Note: the PDK is modified. The flow below ran on ASAP7 with modified .lib files, in which the cells' delays, pin capacitances and power were randomly rescaled. The results are therefore not those of the original ASAP7. The other PDK files (.lef, .gds, wire RC) are unchanged.

**config.mk**
```make
export PLATFORM = asap7
export DESIGN_NAME = sum_bcd_converter_flat
export DESIGN_NICKNAME = d
export VERILOG_FILES = /design/src/rtl/sum_bcd_converter_if.sv /design/src/rtl/sum_bcd_converter.sv /design/src/flat_wrapper.sv
export SDC_FILE = /design/constraint.sdc
export NUM_CORES = 1
export LEC_CHECK = 0
export BUFFER_PORTS_ARGS = -buffer_cell BUFx4_ASAP7_75t_R
export CORE_UTILIZATION = 58
export CORNER = TC
export CTS_BUF_LIST = BUFx16f_ASAP7_75t_R
export DETAILED_ROUTE_END_ITERATION = 7
export GPL_TIMING_DRIVEN = 0
export PLACE_DENSITY = 0.81
export SETUP_SLACK_MARGIN = 30.0
export SLEW_MARGIN = 20
export SYNTH_ARGS = -nofsm -noshare
export SYNTH_HDL_FRONTEND = slang
export SYNTH_SLANG_ARGS = --single-unit
export TC_NLDM_LIB_FILES = /design/modified/asap7sc7p5t_AO_RVT_TT_nldm_211120.lib /design/modified/asap7sc7p5t_INVBUF_RVT_TT_nldm_220122.lib /design/modified/asap7sc7p5t_OA_RVT_TT_nldm_211120.lib /design/modified/asap7sc7p5t_SIMPLE_RVT_TT_nldm_211120.lib /design/modified/asap7sc7p5t_SEQ_RVT_TT_nldm_220123.lib
```
**constraint.sdc**
```tcl
# times in ps, capacitances in fF
create_clock -name clk -period 350 [get_ports clk]
set_clock_uncertainty 10 [all_clocks]
set_input_delay 0 -clock clk [delete_from_list [all_inputs] [get_ports clk]]
set_output_delay 0 -clock clk [all_outputs]
set_load 5 [all_outputs]
```
**src/rtl/sum_bcd_converter_if.sv**
```systemverilog
// Handshake and result bundle between the adder sum source, the BCD converter
// and the display consumer.
interface sum_bcd_converter_if #(
  parameter int unsigned WIDTH = 8
);

  logic [WIDTH-1:0] in_value;
  logic             in_valid;
  logic             in_ready;
  logic [3:0]       hundreds;
  logic [3:0]       tens;
  logic [3:0]       ones;
  logic             out_valid;
  logic             out_ready;
  logic             busy;

  // Producer/consumer side: drives the input value and accepts results.
  modport master (
    output in_value,
    output in_valid,
    output out_ready,
    input  in_ready,
    input  hundreds,
    input  tens,
    input  ones,
    input  out_valid,
    input  busy
  );

  // Converter side.
  modport slave (
    input  in_value,
    input  in_valid,
    input  out_ready,
    output in_ready,
    output hundreds,
    output tens,
    output ones,
    output out_valid,
    output busy
  );

endinterface

```
**src/rtl/sum_bcd_converter.sv**
```systemverilog
// Sequential binary-to-BCD converter (shift-and-add-3, one bit per clock).
// Accepts one value in IDLE, shifts WIDTH times, then holds the three digits
// in DONE until the consumer takes them.
module sum_bcd_converter #(
  parameter int unsigned WIDTH = 8
) (
  input  logic              clk,
  input  logic              rst,
  sum_bcd_converter_if.slave bus
);

  typedef enum logic [1:0] {
    StIdle,
    StShift,
    StDone
  } state_e;

  state_e state_q, state_d;

  logic [11:0]      work_q;
  logic [WIDTH-1:0] shift_q;
  logic [3:0]       count_q;

  logic [3:0] hundreds_q;
  logic [3:0] tens_q;
  logic [3:0] ones_q;
  logic       out_valid_q;

  logic load;
  logic shift_en;
  logic finish;
  logic done_ack;
  logic last_bit;

  logic [11:0] adj;
  logic [11:0] work_shift;
  logic        unused_adj_msb;

  assign last_bit = (count_q == 4'(WIDTH - 1));

  // Add-3 correction on every digit in parallel, then shift in the binary MSB.
  always_comb begin
    adj = work_q;
    for (int i = 0; i < 3; i++) begin
      if (work_q[4*i +: 4] >= 4'd5) begin
        adj[4*i +: 4] = work_q[4*i +: 4] + 4'd3;
      end
    end
    work_shift = {adj[10:0], shift_q[WIDTH-1]};
  end

  // Inputs never exceed 255, so the hundreds digit never carries out.
  assign unused_adj_msb = adj[11];

  // State register.
  always_ff @(posedge clk or posedge rst) begin
    if (rst) begin
      state_q <= StIdle;
    end else begin
      state_q <= state_d;
    end
  end

  // Next-state logic and datapath strobes.
  always_comb begin
    state_d  = state_q;
    load     = 1'b0;
    shift_en = 1'b0;
    finish   = 1'b0;
    done_ack = 1'b0;
    unique case (state_q)
      StIdle: begin
        if (bus.in_valid) begin
          load    = 1'b1;
          state_d = StShift;
        end
      end
      StShift: begin
        shift_en = 1'b1;
        if (last_bit) begin
          finish  = 1'b1;
          state_d = StDone;
        end
      end
      StDone: begin
        // A pending in_valid is not taken here; it waits for IDLE.
        if (bus.out_ready) begin
          done_ack = 1'b1;
          state_d  = StIdle;
        end
      end
      default: state_d = StIdle;
    endcase
  end

  // Work register, binary shift register and bit counter.
  always_ff @(posedge clk or posedge rst) begin
    if (rst) begin
      work_q  <= '0;
      shift_q <= '0;
      count_q <= '0;
    end else if (load) begin
      work_q  <= '0;
      shift_q <= bus.in_value;
      count_q <= '0;
    end else if (shift_en) begin
      work_q  <= work_shift;
      shift_q <= {shift_q[WIDTH-2:0], 1'b0};
      count_q <= count_q + 4'd1;
    end
  end

  // Output digits capture the final shift result directly; retained after DONE.
  always_ff @(posedge clk or posedge rst) begin
    if (rst) begin
      hundreds_q <= '0;
      tens_q     <= '0;
      ones_q     <= '0;
    end else if (finish) begin
      hundreds_q <= work_shift[11:8];
      tens_q     <= work_shift[7:4];
      ones_q     <= work_shift[3:0];
    end
  end

  // Result-valid flag: set on the last shift, cleared when the consumer accepts.
  always_ff @(posedge clk or posedge rst) begin
    if (rst) begin
      out_valid_q <= 1'b0;
    end else if (finish) begin
      out_valid_q <= 1'b1;
    end else if (done_ack) begin
      out_valid_q <= 1'b0;
    end
  end

  assign bus.in_ready  = (state_q == StIdle) && !rst;
  assign bus.busy      = (state_q != StIdle);
  assign bus.hundreds  = hundreds_q;
  assign bus.tens      = tens_q;
  assign bus.ones      = ones_q;
  assign bus.out_valid = out_valid_q;

endmodule

```
**src/flat_wrapper.sv**
```systemverilog
// flat-port wrapper written by rule: the top's interface ports become plain ports
module sum_bcd_converter_flat 
#(
  parameter int unsigned WIDTH = 8
)
  (clk, rst, bus_in_value, bus_in_valid, bus_out_ready, bus_in_ready, bus_hundreds, bus_tens, bus_ones, bus_out_valid, bus_busy);
  sum_bcd_converter_if #(.WIDTH(WIDTH)) bus_i ();
  input  logic clk;
  input  logic rst;
  input wire logic [$bits(bus_i.in_value)-1:0] bus_in_value;
  input wire logic [$bits(bus_i.in_valid)-1:0] bus_in_valid;
  input wire logic [$bits(bus_i.out_ready)-1:0] bus_out_ready;
  output wire logic [$bits(bus_i.in_ready)-1:0] bus_in_ready;
  output wire logic [$bits(bus_i.hundreds)-1:0] bus_hundreds;
  output wire logic [$bits(bus_i.tens)-1:0] bus_tens;
  output wire logic [$bits(bus_i.ones)-1:0] bus_ones;
  output wire logic [$bits(bus_i.out_valid)-1:0] bus_out_valid;
  output wire logic [$bits(bus_i.busy)-1:0] bus_busy;
  assign bus_i.in_value = bus_in_value;
  assign bus_i.in_valid = bus_in_valid;
  assign bus_i.out_ready = bus_out_ready;
  assign bus_in_ready = bus_i.in_ready;
  assign bus_hundreds = bus_i.hundreds;
  assign bus_tens = bus_i.tens;
  assign bus_ones = bus_i.ones;
  assign bus_out_valid = bus_i.out_valid;
  assign bus_busy = bus_i.busy;
  sum_bcd_converter #(.WIDTH(WIDTH)) u_core (.clk(clk), .rst(rst), .bus(bus_i));
endmodule
```
**asap7_excerpts/config.mk**
```make
# Excerpt of asap7/config.mk
# The design's config.mk overrides what is set with ?=.
export DONT_USE_CELLS          = *x1p*_ASAP7* *xp*_ASAP7*
export DONT_USE_CELLS          += SDF* ICG*
export IO_PLACER_H             ?= M4
export IO_PLACER_V             ?= M5
export MIN_ROUTING_LAYER       ?= M2
export MIN_CLK_ROUTING_LAYER   ?= M4
export MAX_ROUTING_LAYER       ?= M7
```
**asap7_excerpts/tech.lef**
```lef
# Excerpt of asap7/lef/asap7_tech_1x_201209.lef
LAYER M2
  TYPE ROUTING ;
  DIRECTION HORIZONTAL ;
  WIDTH 0.018 ;
  PITCH 0.045 0.036 ;
END M2
LAYER M3
  TYPE ROUTING ;
  DIRECTION VERTICAL ;
  PITCH 0.036 ;
  WIDTH 0.018 ;
END M3
LAYER M4
  TYPE ROUTING ;
  DIRECTION HORIZONTAL ;
  PITCH 0.048 ;
  WIDTH 0.024 ;
END M4
LAYER M5
  TYPE ROUTING ;
  DIRECTION VERTICAL ;
  PITCH 0.048 ;
  WIDTH 0.024 ;
END M5
LAYER M6
  TYPE ROUTING ;
  DIRECTION HORIZONTAL ;
  PITCH 0.064 ;
  WIDTH 0.032 ;
END M6
LAYER M7
  TYPE ROUTING ;
  DIRECTION VERTICAL ;
  PITCH 0.064 ;
  WIDTH 0.032 ;
  TYPE ROUTING ;
  DIRECTION VERTICAL ;
END M7
# Excerpt of asap7/lef/asap7sc7p5t_28_R_1x_220121a.lef
SITE asap7sc7p5t
  CLASS CORE ;
  SIZE 0.054 BY 0.270 ;
END asap7sc7p5t
```
**asap7_excerpts/setRC.tcl**
```tcl
# Excerpt of asap7/setRC.tcl
# Resistance in kohm and capacitance in fF, per um of wire. Final timing uses extracted values instead.
set_layer_rc -layer M2 -resistance 4.62311E-02 -capacitance 1.84542E-01
set_layer_rc -layer M3 -resistance 3.63251E-02 -capacitance 1.53955E-01
set_layer_rc -layer M4 -resistance 2.03083E-02 -capacitance 1.89434E-01
set_layer_rc -layer M5 -resistance 1.93005E-02 -capacitance 1.71593E-01
set_layer_rc -layer M6 -resistance 1.18619E-02 -capacitance 1.76146E-01
set_layer_rc -layer M7 -resistance 1.25311E-02 -capacitance 1.47030E-01
set_wire_rc -signal -resistance 3.23151E-02 -capacitance 1.73323E-01
set_wire_rc -clock -resistance 5.13971E-02 -capacitance 1.44549E-01
```
**asap7_excerpts/modified/cells.lib**
```liberty
/* modified .lib (not the original values) */
/* An excerpt, not the whole library; the values are the modified ones that the flow read. It holds,
   for a selection of cell families, the type with the most instances after synthesis of run 1. It
   also covers part of the worst setup path after synthesis of run 1. Some of that path's arcs have
   their delay table, with only the index points near the path's slews and loads. Of an arc's
   conditions, only those that set its delay on the path are kept. Further tables are examples, with
   their first few index points only. Units and nominal conditions, the same in each file, are given
   once. Everything else is left out. */
/* /design/modified/asap7sc7p5t_AO_RVT_TT_nldm_211120.lib (modified) */
library (asap7sc7p5t_AO_RVT_TT_nldm_211120) {
  delay_model : table_lookup;
  capacitive_load_unit (1,ff);
  leakage_power_unit : "1pW";
  time_unit : "1ps";
  voltage_unit : "1V";
  nom_voltage : 0.7;
  lu_table_template (delay_template_7x7_x1) {
    variable_1 : input_net_transition;
    variable_2 : total_output_net_capacitance;
  }
  power_lut_template (power_template_7x7_x1) {
    variable_1 : input_transition_time;
    variable_2 : total_output_net_capacitance;
  }
  cell (AO21x1_ASAP7_75t_R) {
    area : 0.08748;
    leakage_power () {
      value : 81.2931;
    }
    pin (Y) {
      direction : output;
      function : "(A1 * A2) + (B)";
      timing () {
        related_pin : "A1";
        timing_sense : positive_unate;
        timing_type : combinational;
        cell_rise (delay_template_7x7_x1) {
          index_1 ("5, 10, 20");
          index_2 ("0.72, 1.44");
          values ( \
            "21.7088, 25.9696", \
            "23.1512, 27.41", \
            "25.8009, 30.0642" \
          );
        }
      }
      internal_power () {
        related_pin : "B";
        when : "(!A1 * !A2)";
        rise_power (power_template_7x7_x1) {
          index_1 ("5, 10");
          index_2 ("0.72, 1.44, 2.88");
          values ( \
            "0.14049, 0.146125, 0.150739", \
            "0.134708, 0.140024, 0.144807" \
          );
        }
      }
    }
    pin (A1) {
      direction : input;
      capacitance : 0.533784;
    }
    pin (A2) {
      direction : input;
      capacitance : 0.547219;
    }
    pin (B) {
      direction : input;
      capacitance : 0.547908;
    }
  }
}
/* /design/modified/asap7sc7p5t_INVBUF_RVT_TT_nldm_220122.lib (modified) */
library (asap7sc7p5t_INVBUF_RVT_TT_nldm_211120) {
  lu_table_template (delay_template_7x7_x1) {
    variable_1 : input_net_transition;
    variable_2 : total_output_net_capacitance;
  }
  power_lut_template (power_template_7x7_x1) {
    variable_1 : input_transition_time;
    variable_2 : total_output_net_capacitance;
  }
  cell (BUFx2_ASAP7_75t_R) {
    area : 0.0729;
    leakage_power () {
      value : 173.261;
    }
    pin (Y) {
      direction : output;
      function : "A";
    }
    pin (A) {
      direction : input;
      capacitance : 0.65182;
    }
  }
  cell (BUFx3_ASAP7_75t_R) {
    area : 0.08748;
    pin (Y) {
      direction : output;
      function : "A";
      timing () {
        related_pin : "A";
        timing_sense : positive_unate;
        timing_type : combinational;
        cell_fall (delay_template_7x7_x1) {
          index_1 ("20, 40");
          index_2 ("5.76, 11.52, 23.04");
          values ( \
            "42.7984, 52.7484, 72.1576", \
            "52.6594, 62.9064, 82.1325" \
          );
        }
      }
    }
    pin (A) {
      direction : input;
      capacitance : 0.7681;
    }
  }
  cell (INVx1_ASAP7_75t_R) {
    area : 0.04374;
    leakage_power () {
      value : 33.2532;
    }
    pin (Y) {
      direction : output;
      function : "!A";
      timing () {
        related_pin : "A";
        timing_sense : negative_unate;
        timing_type : combinational;
        cell_rise (delay_template_7x7_x1) {
          index_1 ("5, 10, 20");
          index_2 ("0.72, 1.44");
          values ( \
            "6.83808, 9.74284", \
            "8.61237, 11.4997", \
            "11.4773, 15.1159" \
          );
        }
      }
      internal_power () {
        related_pin : "A";
        rise_power (power_template_7x7_x1) {
          index_1 ("5, 10, 20");
          index_2 ("0.72, 1.44");
          values ( \
            "0.126439, 0.129747", \
            "0.120886, 0.124008", \
            "0.11894, 0.120912" \
          );
        }
      }
    }
    pin (A) {
      direction : input;
      capacitance : 0.52074;
    }
  }
}
/* /design/modified/asap7sc7p5t_OA_RVT_TT_nldm_211120.lib (modified) */
library (asap7sc7p5t_OA_RVT_TT_nldm_211120) {
  lu_table_template (delay_template_7x7_x1) {
    variable_1 : input_net_transition;
    variable_2 : total_output_net_capacitance;
  }
  cell (OA21x2_ASAP7_75t_R) {
    area : 0.10206;
    leakage_power () {
      value : 183.157;
    }
    pin (Y) {
      direction : output;
      function : "(A1 * B) + (A2 * B)";
      timing () {
        related_pin : "B";
        timing_sense : positive_unate;
        timing_type : combinational;
        when : "(A1 * !A2)";
        cell_rise (delay_template_7x7_x1) {
          index_1 ("10, 20, 40");
          index_2 ("1.44, 2.88, 5.76");
          values ( \
            "25.6968, 29.814, 36.9741", \
            "28.2603, 32.3708, 39.518", \
            "32.8106, 36.9711, 44.1809" \
          );
        }
      }
    }
    pin (A1) {
      direction : input;
      capacitance : 0.604606;
    }
    pin (A2) {
      direction : input;
      capacitance : 0.637531;
    }
    pin (B) {
      direction : input;
      capacitance : 0.624193;
    }
  }
}
/* /design/modified/asap7sc7p5t_SIMPLE_RVT_TT_nldm_211120.lib (modified) */
library (asap7sc7p5t_SIMPLE_RVT_TT_nldm_211120) {
  lu_table_template (delay_template_7x7_x1) {
    variable_1 : input_net_transition;
    variable_2 : total_output_net_capacitance;
  }
  cell (AND2x2_ASAP7_75t_R) {
    area : 0.08748;
    leakage_power () {
      value : 106.348;
    }
    pin (Y) {
      direction : output;
      function : "(A * B)";
      timing () {
        related_pin : "A";
        timing_sense : positive_unate;
        timing_type : combinational;
        cell_rise (delay_template_7x7_x1) {
          index_1 ("5, 10");
          index_2 ("1.44, 2.88");
          values ( \
            "17.267, 20.451", \
            "18.3433, 21.5178" \
          );
        }
      }
    }
    pin (A) {
      direction : input;
      capacitance : 0.41566;
    }
    pin (B) {
      direction : input;
      capacitance : 0.452637;
    }
  }
  cell (NAND2x1_ASAP7_75t_R) {
    area : 0.08748;
    leakage_power () {
      value : 80.2872;
    }
    pin (Y) {
      direction : output;
      function : "(!A) + (!B)";
      timing () {
        related_pin : "B";
        timing_sense : negative_unate;
        timing_type : combinational;
        cell_rise (delay_template_7x7_x1) {
          index_1 ("20, 40");
          index_2 ("0.72, 1.44");
          values ( \
            "15.1716, 19.1291", \
            "20.2645, 25.664" \
          );
        }
      }
    }
    pin (A) {
      direction : input;
      capacitance : 1.16842;
    }
    pin (B) {
      direction : input;
      capacitance : 1.16859;
    }
  }
  cell (NOR2x1_ASAP7_75t_R) {
    area : 0.08748;
    leakage_power () {
      value : 76.3184;
    }
    pin (Y) {
      direction : output;
      function : "(!A * !B)";
      timing () {
        related_pin : "A";
        timing_sense : negative_unate;
        timing_type : combinational;
        cell_rise (delay_template_7x7_x1) {
          index_1 ("5, 10");
          index_2 ("0.72, 1.44");
          values ( \
            "12.06, 15.7057", \
            "14.0138, 17.6883" \
          );
        }
      }
    }
    pin (A) {
      direction : input;
      capacitance : 1.06144;
    }
    pin (B) {
      direction : input;
      capacitance : 1.07821;
    }
  }
  cell (OR2x2_ASAP7_75t_R) {
    area : 0.08748;
    leakage_power () {
      value : 186.231;
    }
    pin (Y) {
      direction : output;
      function : "(A) + (B)";
      timing () {
        related_pin : "A";
        timing_sense : positive_unate;
        timing_type : combinational;
        cell_fall (delay_template_7x7_x1) {
          index_1 ("20, 40, 80");
          index_2 ("1.44, 2.88");
          values ( \
            "25.6332, 28.8533", \
            "30.0019, 33.2491", \
            "36.4039, 39.8431" \
          );
        }
      }
    }
    pin (A) {
      direction : input;
      capacitance : 0.445911;
    }
    pin (B) {
      direction : input;
      capacitance : 0.458272;
    }
  }
  cell (OR5x1_ASAP7_75t_R) {
    area : 0.11664;
    pin (Y) {
      direction : output;
      function : "(A) + (B) + (C) + (D) + (E)";
      timing () {
        related_pin : "E";
        timing_sense : positive_unate;
        timing_type : combinational;
        cell_fall (delay_template_7x7_x1) {
          index_1 ("10, 20, 40");
          index_2 ("1.44, 2.88");
          values ( \
            "47.9879, 54.8367", \
            "49.7644, 56.6076", \
            "52.8141, 59.6475" \
          );
        }
      }
    }
    pin (A) {
      direction : input;
      capacitance : 0.454662;
    }
    pin (B) {
      direction : input;
      capacitance : 0.413307;
    }
    pin (C) {
      direction : input;
      capacitance : 0.411845;
    }
    pin (D) {
      direction : input;
      capacitance : 0.4124;
    }
    pin (E) {
      direction : input;
      capacitance : 0.445231;
    }
  }
  cell (TIEHIx1_ASAP7_75t_R) {
    area : 0.04374;
    leakage_power () {
      value : 0.920675;
    }
    pin (H) {
      direction : output;
      function : "1";
    }
  }
  cell (XNOR2x2_ASAP7_75t_R) {
    area : 0.16038;
    leakage_power () {
      value : 208.153;
    }
    pin (Y) {
      direction : output;
      function : "(A * B) + (!A * !B)";
      timing () {
        related_pin : "A";
        timing_sense : positive_unate;
        timing_type : combinational;
        when : "B";
        cell_rise (delay_template_7x7_x1) {
          index_1 ("5, 10");
          index_2 ("1.44, 2.88");
          values ( \
            "36.8678, 43.0897", \
            "38.8116, 45.0328" \
          );
        }
      }
    }
    pin (A) {
      direction : input;
      capacitance : 1.02129;
    }
    pin (B) {
      direction : input;
      capacitance : 0.987365;
    }
  }
}
/* /design/modified/asap7sc7p5t_SEQ_RVT_TT_nldm_220123.lib (modified) */
library (asap7sc7p5t_SEQ_RVT_TT_nldm_220123) {
  lu_table_template (delay_template_7x7) {
    variable_1 : input_net_transition;
    variable_2 : total_output_net_capacitance;
  }
  power_lut_template (passive_power_template_7x1) {
    variable_1 : input_transition_time;
  }
  cell (DFFASRHQNx1_ASAP7_75t_R) {
    area : 0.37908;
    leakage_power () {
      value : 320.296;
    }
    pin (QN) {
      direction : output;
      function : "IQN";
      timing () {
        related_pin : "CLK";
        timing_sense : non_unate;
        timing_type : rising_edge;
        cell_fall (delay_template_7x7) {
          index_1 ("5, 10");
          index_2 ("2.88, 5.76, 11.52");
          values ( \
            "73.9377, 88.7098, 112.486", \
            "75.8399, 90.612, 114.393" \
          );
        }
      }
    }
    pin (CLK) {
      direction : input;
      capacitance : 0.393464;
      internal_power () {
        when : "(!D * !RESETN * !SETN * !QN)";
        rise_power (passive_power_template_7x1) {
          index_1 ("5, 10, 20");
          values ( \
            "0.331097, 0.327494, 0.321443" \
          );
        }
      }
    }
    pin (D) {
      direction : input;
      capacitance : 0.477427;
    }
    pin (RESETN) {
      direction : input;
      capacitance : 0.628821;
    }
    pin (SETN) {
      direction : input;
      capacitance : 0.917532;
    }
    ff (IQN,IQNN) {
      clear : "!SETN";
      clocked_on : "CLK";
      next_state : "!D";
      preset : "!RESETN";
    }
  }
}
```
# results with the modified .lib
=== Cells and area after synthesis of run 1, for the excerpt's cell types ===
{| class="wikitable"
|+ Cells by type
! library cell !! number !! total area (um^2)
|-
| DFFASRHQNx1 || 39 || 14.784
|-
| INVx1 || 34 || 1.487
|-
| AO21x1 || 23 || 2.012
|-
| NAND2x1 || 14 || 1.225
|-
| OA21x2 || 13 || 1.327
|-
| BUFx2 || 8 || 0.583
|-
| AND2x2 || 6 || 0.525
|-
| NOR2x1 || 6 || 0.525
|-
| OR2x2 || 6 || 0.525
|-
| BUFx3 || 3 || 0.262
|-
| XNOR2x2 || 2 || 0.321
|-
| OR5x1 || 1 || 0.117
|-
| TIEHIx1 || 1 || 0.044
|-
| types not in the excerpt (12) || 47 || 5.293
|-
| total || 203 || 29.029
|}

=== Slew, load and delay along the worst setup path after synthesis of run 1 ===
Ideal clock, no wire load.

* Kind: reg2reg
* Clock arrival at the launching flip-flop: 0.0 ps

{| class="wikitable"
|+ Arc by arc
! library cell !! pins !! edges !! input transition (ps) !! load capacitance (fF) !! cell delay (ps) !! output arrival (ps)
|-
| DFFASRHQNx1 || CLK->QN || rise->fall || 0.0 || 3.75 || 76.5 || 76.5
|-
| OR2x2 || A->Y || fall->fall || 48.1 || 1.42 || 31.2 || 107.8
|-
| OR5x1 || E->Y || fall->fall || 11.3 || 2.24 || 52.0 || 159.8
|-
| BUFx3 || A->Y || fall->fall || 25.9 || 9.02 || 51.4 || 211.1
|-
| NAND2x1 || B->Y || fall->rise || 37.9 || 0.62 || 19.0 || 230.2
|-
| OA21x2 || B->Y || rise->rise || 20.8 || 0.48 || 25.7 || 255.9
|}

* Arrival time: 255.9 ps
* Required time: 318.8 ps
* Setup slack: 62.9 ps

# results with the modified .lib
==> flow_metrics.tcl, run 1 <==
set metrics [dict create \
    grt_overflow 0 \
    routed_wl_um 503 \
    dieArea_sq_um 82.34 \
    final_cells 338 \
    regArea_sq_um 14.78 \
    io_pins 27 \
    end_kind "primary output" \
    synth_cells 203 \
    synth_seq_area_share_pct 50.93 \
    finalPower_mw 0.9122 \
    post-route-period-util_pct 88.37 \
    cp_slowest_cell "DFFASRHQNx1" \
    ant_nets 0 \
    syn-cell-area_sq_um 29.03 \
    synth.largest_area_cell "DFFASRHQNx1" \
    dr.first_iter.drc_count 43 \
    ys_types 25 \
    async_flop_share_pct 100.0 \
    hold_viol_final 0 \
    outcome "complete, no violations" \
    tritoncts "built" \
    cts-buffers-inserted 5 \
    slowest_delay_ps 72 \
    wl_per_cell_um 1.488 \
    period_needed_ps 309.3 \
    post_dp_cell_area_sq_um 34.82 \
    ys_warn_count 1 \
    clk_pin_slew_worst_paths_ps 14 \
    whs_ps 0.5578 \
    cp_max_fo 10 \
    grt_pass1_wl_um 847 \
    core_sq_um 47.39 \
    slew_headroom_pct 52.70 \
    p_leak_nw 28.91 \
    drt_first_pass_iters 2 \
    die_w_um 9.074 \
    cts-root-buf "BUFx16f" \
    nNetsFinal 301 \
    final_core_util_pct 79.91 \
    crit_chain "BUFx6f -> BUFx6f -> NAND2x2 -> NOR2x1 -> BUFx4" \
    layout-drive-gt1-share_pct 32.99 \
    design_area_sq_um 37.86 \
    ys_ff_latch 39 \
    synth_area_leaders "DFFASRHQNx1, AO21x1, AO32x1, INVx1, OA21x2" \
    row_count 25 \
    drc 0 \
    gp_congestion 0.5250 \
    grt_max_degree 40 \
    wl_m3_um 244 \
    vdd_ir_drop_max_mv 6.245 \
    clock_latency_ps 65 \
    detailed_place_hpwl_um 340.9 \
    synth_most_common_cell "DFFASRHQNx1" \
    cts_sinks 39 \
    grt_pass1_vias 1870 \
    dp_cells 317 \
    tns_ps 0 \
    m2Wirelength_um 186 \
    post-place-ws_ps 42.98 \
    track_usage_pct 8.292 \
    portBuffers 26 \
    drv_cap 0 \
    worstHoldPathType "in2reg" \
    worstPathRequired_ps 340 \
    fmax_ghz 3.233 \
    die_h_um 9.074 \
    setup_viol 0 \
    synth_flop_cell "DFFASRHQNx1" \
    cp-start-kind "register" \
    multi_input_area_sq_um 11.37 \
    synth_top_area_share_pct 50.93 \
    syn2layout_area_growth_pct 30.44 \
    top_layer "M5" \
    start_util_pct 61.26 \
    m4_length_um 57 \
    arrival_ps 299 \
    fill_cells 231 \
    drv_slew 0 \
    vias 2030 \
    syn_avg_cell_area_sq_um 0.1430 \
    clock_path_buffers 2 \
    final.setup.worst_slack_ps 40.72 \
    diodes 0 \
    rsz0062_at_grt "no" \
    via_per_inst 6.006 \
    worst_pin_slew_ps 151.4 \
    critPathKind "reg2out" \
    synthTopCellsByCount "DFFASRHQNx1, INVx1, AO21x1" \
    htree_levels 2 \
    crit_top_cell "BUFx6f" \
    power_per_cell_area_nw_per_um2 24090 \
]
==> state kept, by name, indices dropped and copies added, names as in the netlist <==
register,count
u_core.shift_q,8
u_core.bus.tens,4
u_core.bus.hundreds,4
u_core.bus.out_valid,1
u_core.bus.ones,4
u_core.count_q,4
u_core.state_q,2
u_core.work_q,12
==> what timing repair did <==
item,4_1_cts,5_1_grt
hold buffers,11,0
endpoints found under the hold margin,49,0
setup buffers,2,2
setup endpoints to repair,2,2
resized for setup,3,3
pin swaps,0,0
cloned,0,0
==> layer usage <==
metal / vias up / track usage, %
M3: 115 / 16.36
M6: 0 / 0
M1: 799 / -
M5: 0 / 2.381
M7: - / 0
M2: 1103 / 18.50
M4: 13 / 3.413
==> cells by family (layout without fill, tap and decap cells) <==
logic type | Yosys count | after routing | share of synthesized area, %
flops | 39 | 39 | 50.93
buf+inv | 50 | 97 | 9.945
simple gates | 43 | 43 | 13.11
other cells | 1 | 39 | 0.1507
compound gates | 67 | 67 | 24.21
xor+xnor | 3 | 3 | 1.657
==> worst paths after layout <==
| path | start | end | slack (ps) | cells past startpoint |
|---|---|---|---|---|
| hold reg to reg | u_core.shift_q[7] | u_core.work_q[0] | 52 | 1 |
| min in group asynchronous | rst | u_core.shift_q[6] | 0.8 | 3 |
| hold / removal | bus_in_value[0] | u_core.shift_q[0] | 0.6 | 3 |
| setup reg to reg | u_core.count_q[0] | u_core.bus.hundreds[1] | 41 | 5 |
| max in group asynchronous | rst | u_core.count_q[3] | 288 | 3 |
| setup / recovery | u_core.state_q[1] | bus_in_ready | 41 | 5 |
==> cell type report <==
| cell class | count | share of cell area (%) |
|---|---|---|
| Clock buffer | 5 | 4.236 |
| Timing Repair Buffer | 41 | 10.20 |
| Sequential cell | 39 | 39.04 |
| Inverter | 36 | 4.274 |
| Multi-Input combinational cell | 113 | 30.03 |
| Buffer | 14 | 3.735 |
| Clock inverter | 1 | 0.1155 |
| Tap cell | 50 | 3.851 |
| Tie cell | 39 | 4.505 |
==> power breakdown <==
part           leakage (nW)  switching (mW)  internal [mW]
Sequential             7.37          0.0572          0.270
Combinational          18.3           0.213          0.248
Clock                  3.27          0.0478         0.0757
==> layout by cell type, fill, tap and decap left out, drive strengths merged <==
| master | instances |
|---|---|
| INV | 37 |
| OAI21 | 11 |
| OR2 | 6 |
| AO32 | 13 |
| BUF | 60 |
| AND3 | 4 |
| OA21 | 13 |
| NOR2 | 6 |
| AOI21 | 2 |
| TIEHI | 39 |
| DFFASRHQN | 39 |
| XOR2 | 1 |
| OAI22 | 2 |
| AO21 | 23 |
| NAND2 | 14 |
| XNOR2 | 2 |
| OR5 | 1 |
| AO22 | 1 |
| AND2 | 6 |
| OA211 | 2 |
| OR3 | 6 |
==> worst max-delay path: cells and delay by family (launching register included) <==
kind,cells,cell delay [ps]
buf+inv,3,128
flops,1,72
simple gates,2,33
Note: power is estimated with default switching activity, not from simulation.
==> run 2: changes to the inputs <==
==> constraint.sdc (replaced) <==
# times in ps, capacitances in fF
create_clock -name clk -period 320 [get_ports clk]
set_clock_uncertainty 10 [all_clocks]
set_input_delay 0 -clock clk [delete_from_list [all_inputs] [get_ports clk]]
set_output_delay 0 -clock clk [all_outputs]
set_load 5 [all_outputs]
# results with the modified .lib
==> run 2 against run 1 <==
  * The flow now finishes with violations (negative hold slack)
  * Sequential power up 7.0%
  * Count of clock-buffer cells in the layout stayed put
  * Register-to-register slack worse by 21 ps
  * Global-route usage is 0.24 points higher
  * Combinational power is 16% higher
  * Clock power increased by 9.8%
  * Utilization up 2.1 points
  * Largest power group unchanged
==> flow_metrics.tcl, run 2 (synthesized netlist as in run 1, its figures left out) <==
set metrics [dict create \
    outcome "finished, violations left" \
    violations "negative hold slack" \
    drv_slew 0 \
    syn2layout_area_growth_pct 33.85 \
    grt_pass1_wl_um 869 \
    grt_overflow 0 \
    dieArea_sq_um 82.34 \
    r2r_cells 6 \
    wl_m3_um 274 \
    detailed_place_hpwl_um 340.9 \
    grt_pass1_vias 1904 \
    drv_cap 0 \
    p_leak_nw 31.04 \
    gp_congestion 0.5250 \
    io_pins 27 \
    fmax_ghz 3.335 \
    dr.first_iter.drc_count 18 \
    power_per_cell_area_nw_per_um2 26250 \
    row_count 25 \
    finalPower_mw 1.020 \
    top_regs "u_core.work_q (12), u_core.shift_q (8)" \
    core_sq_um 47.39 \
    regArea_sq_um 14.78 \
    fill_cells 214 \
    cp_max_fo 8 \
    cts-buffers-inserted 5 \
    hold_viol_final 3 \
    design_area_sq_um 38.86 \
    cts-root-buf "BUFx16f" \
    die_w_um 9.074 \
    worstHoldPathType "in2async" \
    end_kind "register" \
    most-common-layout-cells "DFFASRHQNx1, TIEHIx1, INVx1" \
    diodes 0 \
    clock_path_buffers 2 \
    m2Wirelength_um 190 \
    grt_max_degree 40 \
    nNetsFinal 309 \
    post_dp_cell_area_sq_um 34.82 \
    multi_input_area_sq_um 11.45 \
    die_h_um 9.074 \
    whs_ps -1.034 \
    critPathKind "reg2reg" \
    cp-start-kind "register" \
    worst_pin_slew_ps 160.7 \
    period_needed_ps 299.9 \
    drc 0 \
    slew_headroom_pct 49.78 \
    track_usage_pct 8.531 \
    regMostFlops "u_core.work_q" \
    vias 2089 \
    post-route-period-util_pct 93.72 \
    start_util_pct 61.26 \
    vdd_ir_drop_max_mv 6.776 \
    ant_nets 0 \
    tns_ps 0 \
    cts_sinks 39 \
    wl_per_cell_um 1.549 \
    clock_latency_ps 65 \
    layout-drive-gt1-share_pct 35.47 \
    rsz0062_at_grt "yes" \
    clk_pin_slew_worst_paths_ps 14 \
    arrival_ps 336 \
    tritoncts "built" \
    drt_first_pass_iters 4 \
    routed_wl_um 536 \
    worstPathRequired_ps 356 \
    setup_viol 0 \
    portBuffers 26 \
    largest_reg_flops 12 \
    m4_length_um 58 \
    via_per_inst 6.038 \
    htree_levels 2 \
]
==> run 2: worst paths after layout <==
path                            slack [ps]               from                end
worst max register to register          20  u_core.state_q[1]  u_core.shift_q[2]
worst max-delay path                    20  u_core.state_q[1]  u_core.shift_q[2]
min in group clk                       0.7    bus_in_value[0]  u_core.shift_q[0]
worst min register to register          52  u_core.shift_q[7]   u_core.work_q[0]
max in group asynchronous              255                rst   u_core.work_q[5]
worst min-delay path                    -1                rst  u_core.shift_q[6]
==> run 2: final cells by class <==
cell class	count	area share (%)
buffer	13	3.602
clock buffer	5	4.128
clock inverter	1	0.1126
inverter	36	4.165
multi-input combinational	113	29.46
sequential	39	38.05
tap	50	3.752
tie	39	4.390
timing repair buffer	50	12.35
==> run 2: worst max-delay path: stages (launching register included) <==
cell	delay, ps
DFFASRHQNx1	70
BUFx6f	38
BUFx6f	29
AND3x2	37
BUFx6f	37
AO32x1	34
AO21x1	24
==> run 2: timing repair <==
action | 4_1_cts | 5_1_grt
gates resized for setup | 9 | 5
pin swaps | 1 | 5
cloned | 0 | 2
hold buffers | 11 | 0
setup buffers | 6 | 5
setup endpoints to repair | 12 | 20
endpoints found under the hold margin | 49 | 0
==> run 2: where the power goes <==
group          switching (mW)  leakage (nW)  total (mW)  internal (mW)
Combinational           0.249          20.4       0.534          0.284
Clock                  0.0522          3.27       0.135         0.0828
Sequential             0.0558          7.37       0.351          0.296
==> run 2: metrics by stage <==
| stage | worst slack, ps | cells | utilization (%) |
|---|---|---|---|
| floorplan | 32.94 | 241 | - |
| global placement | 14.20 | 317 | 73.45 |
| detailed placement | 12.98 | 317 | 73.48 |
| CTS | 20.85 | 339 | 80.46 |
| global route | 13.02 | 346 | 82.00 |
| finish | 20.11 | 346 | 82.00 |
==> run 2: per-layer routing <==
layer  vias to the layer above  track usage [%]  part of all wire (%)
M1                         815                -                     -
M4                          14            3.464                    11
M2                        1142            18.70                    35
M3                         118            17.28                    51
M7                           -                0                     0
M6                           0                0                     0
M5                           0            2.273                   2.2
==> run 3: changes to the inputs <==
--- a/config.mk
+++ b/config.mk
@@ -5,6 +5,7 @@
 export SDC_FILE = /design/constraint.sdc
 export NUM_CORES = 1
 export LEC_CHECK = 0
+export ABC_AREA = 1
 export BUFFER_PORTS_ARGS = -buffer_cell BUFx4_ASAP7_75t_R
 export CORE_UTILIZATION = 58
 export CORNER = TC
@@ -12,7 +13,6 @@
 export DETAILED_ROUTE_END_ITERATION = 7
 export GPL_TIMING_DRIVEN = 0
 export PLACE_DENSITY = 0.81
-export SETUP_SLACK_MARGIN = 30.0
 export SLEW_MARGIN = 20
 export SYNTH_ARGS = -nofsm -noshare
 export SYNTH_HDL_FRONTEND = slang
# results with the modified .lib
==> run 3 against run 2 <==
  * The run still ends with negative hold slack unresolved
  * Clock power rose by 5%
  * Critical path depth is the same
  * Setup slack better by 32 ps
  * Die area is 5.5% higher
  * Hold slack worse by 0.58 ps
  * Critical endpoint is now u_core.bus.hundreds[0]
  * Largest power group unchanged
==> flow_metrics.tcl, run 3 <==
set metrics [dict create \
    outcome "finished, violations left" \
    violations "negative hold slack" \
    layout-drive-gt1-share_pct 28.86 \
    portBuffers 26 \
    async_flop_share_pct 100.0 \
    most-common-layout-cells "OAI21x1, DFFASRHQNx1, TIEHIx1" \
    via_per_inst 6.049 \
    dieArea_sq_um 86.90 \
    cts-resized-gates 0 \
    drc 0 \
    power_per_cell_area_nw_per_um2 25940 \
    grt_pass1_vias 1974 \
    drv_slew 0 \
    grt_pass1_wl_um 871 \
    nNetsFinal 309 \
    period_needed_ps 267.7 \
    row_count 26 \
    tns_ps 0 \
    cts_sinks 39 \
    whs_ps -1.619 \
    p_leak_nw 30.71 \
    ys_types 29 \
    track_usage_pct 7.811 \
    top_layer "M5" \
    post-route-period-util_pct 83.65 \
    vdd_ir_drop_max_mv 6.177 \
    ant_nets 0 \
    cts-buffers-inserted 5 \
    drv_cap 0 \
    synthTopCellsByCount "OAI21x1, DFFASRHQNx1, INVx1" \
    wl_per_cell_um 1.494 \
    final_cells 350 \
    worstHoldPathType "in2async" \
    synth_flop_cell "DFFASRHQNx1" \
    synth_most_common_cell "OAI21x1" \
    grt_overflow 0 \
    setup_viol 0 \
    slew_headroom_pct 52.30 \
    regMostFlops "u_core.work_q" \
    arrival_ps 301 \
    rsz0062_at_grt "no" \
    die_h_um 9.322 \
    gp_congestion 0.5422 \
    clock_path_buffers 2 \
    synth_cells 207 \
    mostFrequentLayoutCell "OAI21x1" \
    cts-root-buf "BUFx16f" \
    grt_max_degree 41 \
    post-place-ws_ps 52.25 \
    synth_top_area_share_pct 47.54 \
    diodes 0 \
    syn2layout_area_growth_pct 29.02 \
    design_area_sq_um 40.12 \
    cp-start-kind "register" \
    routed_wl_um 523 \
    vias 2117 \
    dr.first_iter.drc_count 15 \
    m4_length_um 38 \
    clk_pin_slew_worst_paths_ps 15 \
    fmax_ghz 3.736 \
    final.setup.worst_slack_ps 52.32 \
    post_dp_cell_area_sq_um 36.95 \
    syn-cell-area_sq_um 31.10 \
    ys_ff_latch 39 \
    die_w_um 9.322 \
    drt_first_pass_iters 3 \
    worstPathRequired_ps 354 \
    worst_pin_slew_ps 152.6 \
    critPathKind "reg2reg" \
    wl_m3_um 274 \
    largest_reg_flops 12 \
    top_regs "u_core.work_q (12), u_core.shift_q (8)" \
    start_util_pct 60.77 \
    clock_latency_ps 65 \
    synth.largest_area_cell "DFFASRHQNx1" \
    cts_setup_buffers 0 \
    synth_area_leaders "DFFASRHQNx1, OAI21x1, OR3x1, INVx1, AOI22x1" \
    ys_warn_count 1 \
    hold_viol_final 4 \
    detailed_place_hpwl_um 364.7 \
    tritoncts "built" \
    end_kind "register" \
    syn_avg_cell_area_sq_um 0.1502 \
    cp_max_fo 10 \
    core_sq_um 51.18 \
    io_pins 27 \
    htree_levels 2 \
    m2Wirelength_um 186 \
    dp_cells 323 \
    synth_seq_area_share_pct 47.54 \
]
[run 3: cell count changes after synthesis, moves of 5 or more]
| cell | previous run | this run |
|---|---|---|
| AO32x1 | 13 | 0 |
| OA21x2 | 13 | 0 |
| INVx1 | 34 | 29 |
| AO21x1 | 23 | 8 |
| OR3x1 | 6 | 19 |
| BUFx2 | 8 | 2 |
| OAI21x1 | 11 | 47 |
| AOI22x1 | 0 | 7 |
[run 3: stage by stage]
stage,utilization (%),power [mW]
2_1_floorplan,-,0.8179
3_3_place_gp,72.17,0.8949
3_5_place_dp,72.19,0.9010
4_1_cts,78.40,1.044
5_1_grt,78.40,1.074
6_report,78.40,1.041
[run 3: path summary, 6_finish.rpt]
path | start | end | slack (ps) | cells past startpoint
max | u_core.count_q[0] | u_core.bus.hundreds[0] | 52 | 6
min | rst | u_core.bus.hundreds[1] | -2 | 3
max reg2reg | u_core.count_q[0] | u_core.bus.hundreds[0] | 52 | 6
min reg2reg | u_core.shift_q[5] | u_core.shift_q[5] | 52 | 1
max in group asynchronous | rst | u_core.shift_q[6] | 261 | 3
min in group clk | bus_in_valid | u_core.count_q[3] | 9 | 5
[run 3: cell type report]
cell class	count	area, sq um
multi-input cells	124	13.43
well taps	52	1.516
inverters	34	1.662
flip-flops and latches	39	14.78
clock buffers	5	1.604
repair buffers	45	4.039
plain buffers	9	1.196
fillers	242	11.05
tie cells	39	1.706
clock inverters	3	0.1895
[run 3: metal layers]
layer | vias to the layer above | track usage (%)
M7 | - | 0
M6 | 0 | 0
M5 | 0 | 3.475
M4 | 29 | 1.688
M3 | 113 | 16.07
M2 | 1158 | 17.05
M1 | 817 | -
[run 3: timing repair]
action,in CTS,in global routing
endpoints found under the setup margin,0,0
hold buffers,19,0
endpoints found under the hold margin,49,0
[run 3: where the power goes]
group          switching, mW  total (mW)  internal (mW)
clock                 0.0567       0.142         0.0850
sequential            0.0662       0.359          0.293
combinational          0.305       0.540          0.235
total                  0.428        1.04          0.613
[run 3: worst max-delay path: stages (launching register included)]
cell	delay, ps
DFFASRHQNx1	93
NOR2x2	27
AND3x4	29
AND2x4	21
INVx6	10
BUFx12f	34
OAI21x1	18
[run 3: cells by family (layout without fill, tap and decap cells)]
group	after synthesis	after routing	synth area share, %
compound gates	69	69	26.02
simple gates	52	52	15.56
buf+inv	43	96	9.142
flops	39	39	47.54
xor+xnor	3	3	1.594
other cells	1	39	0.1406
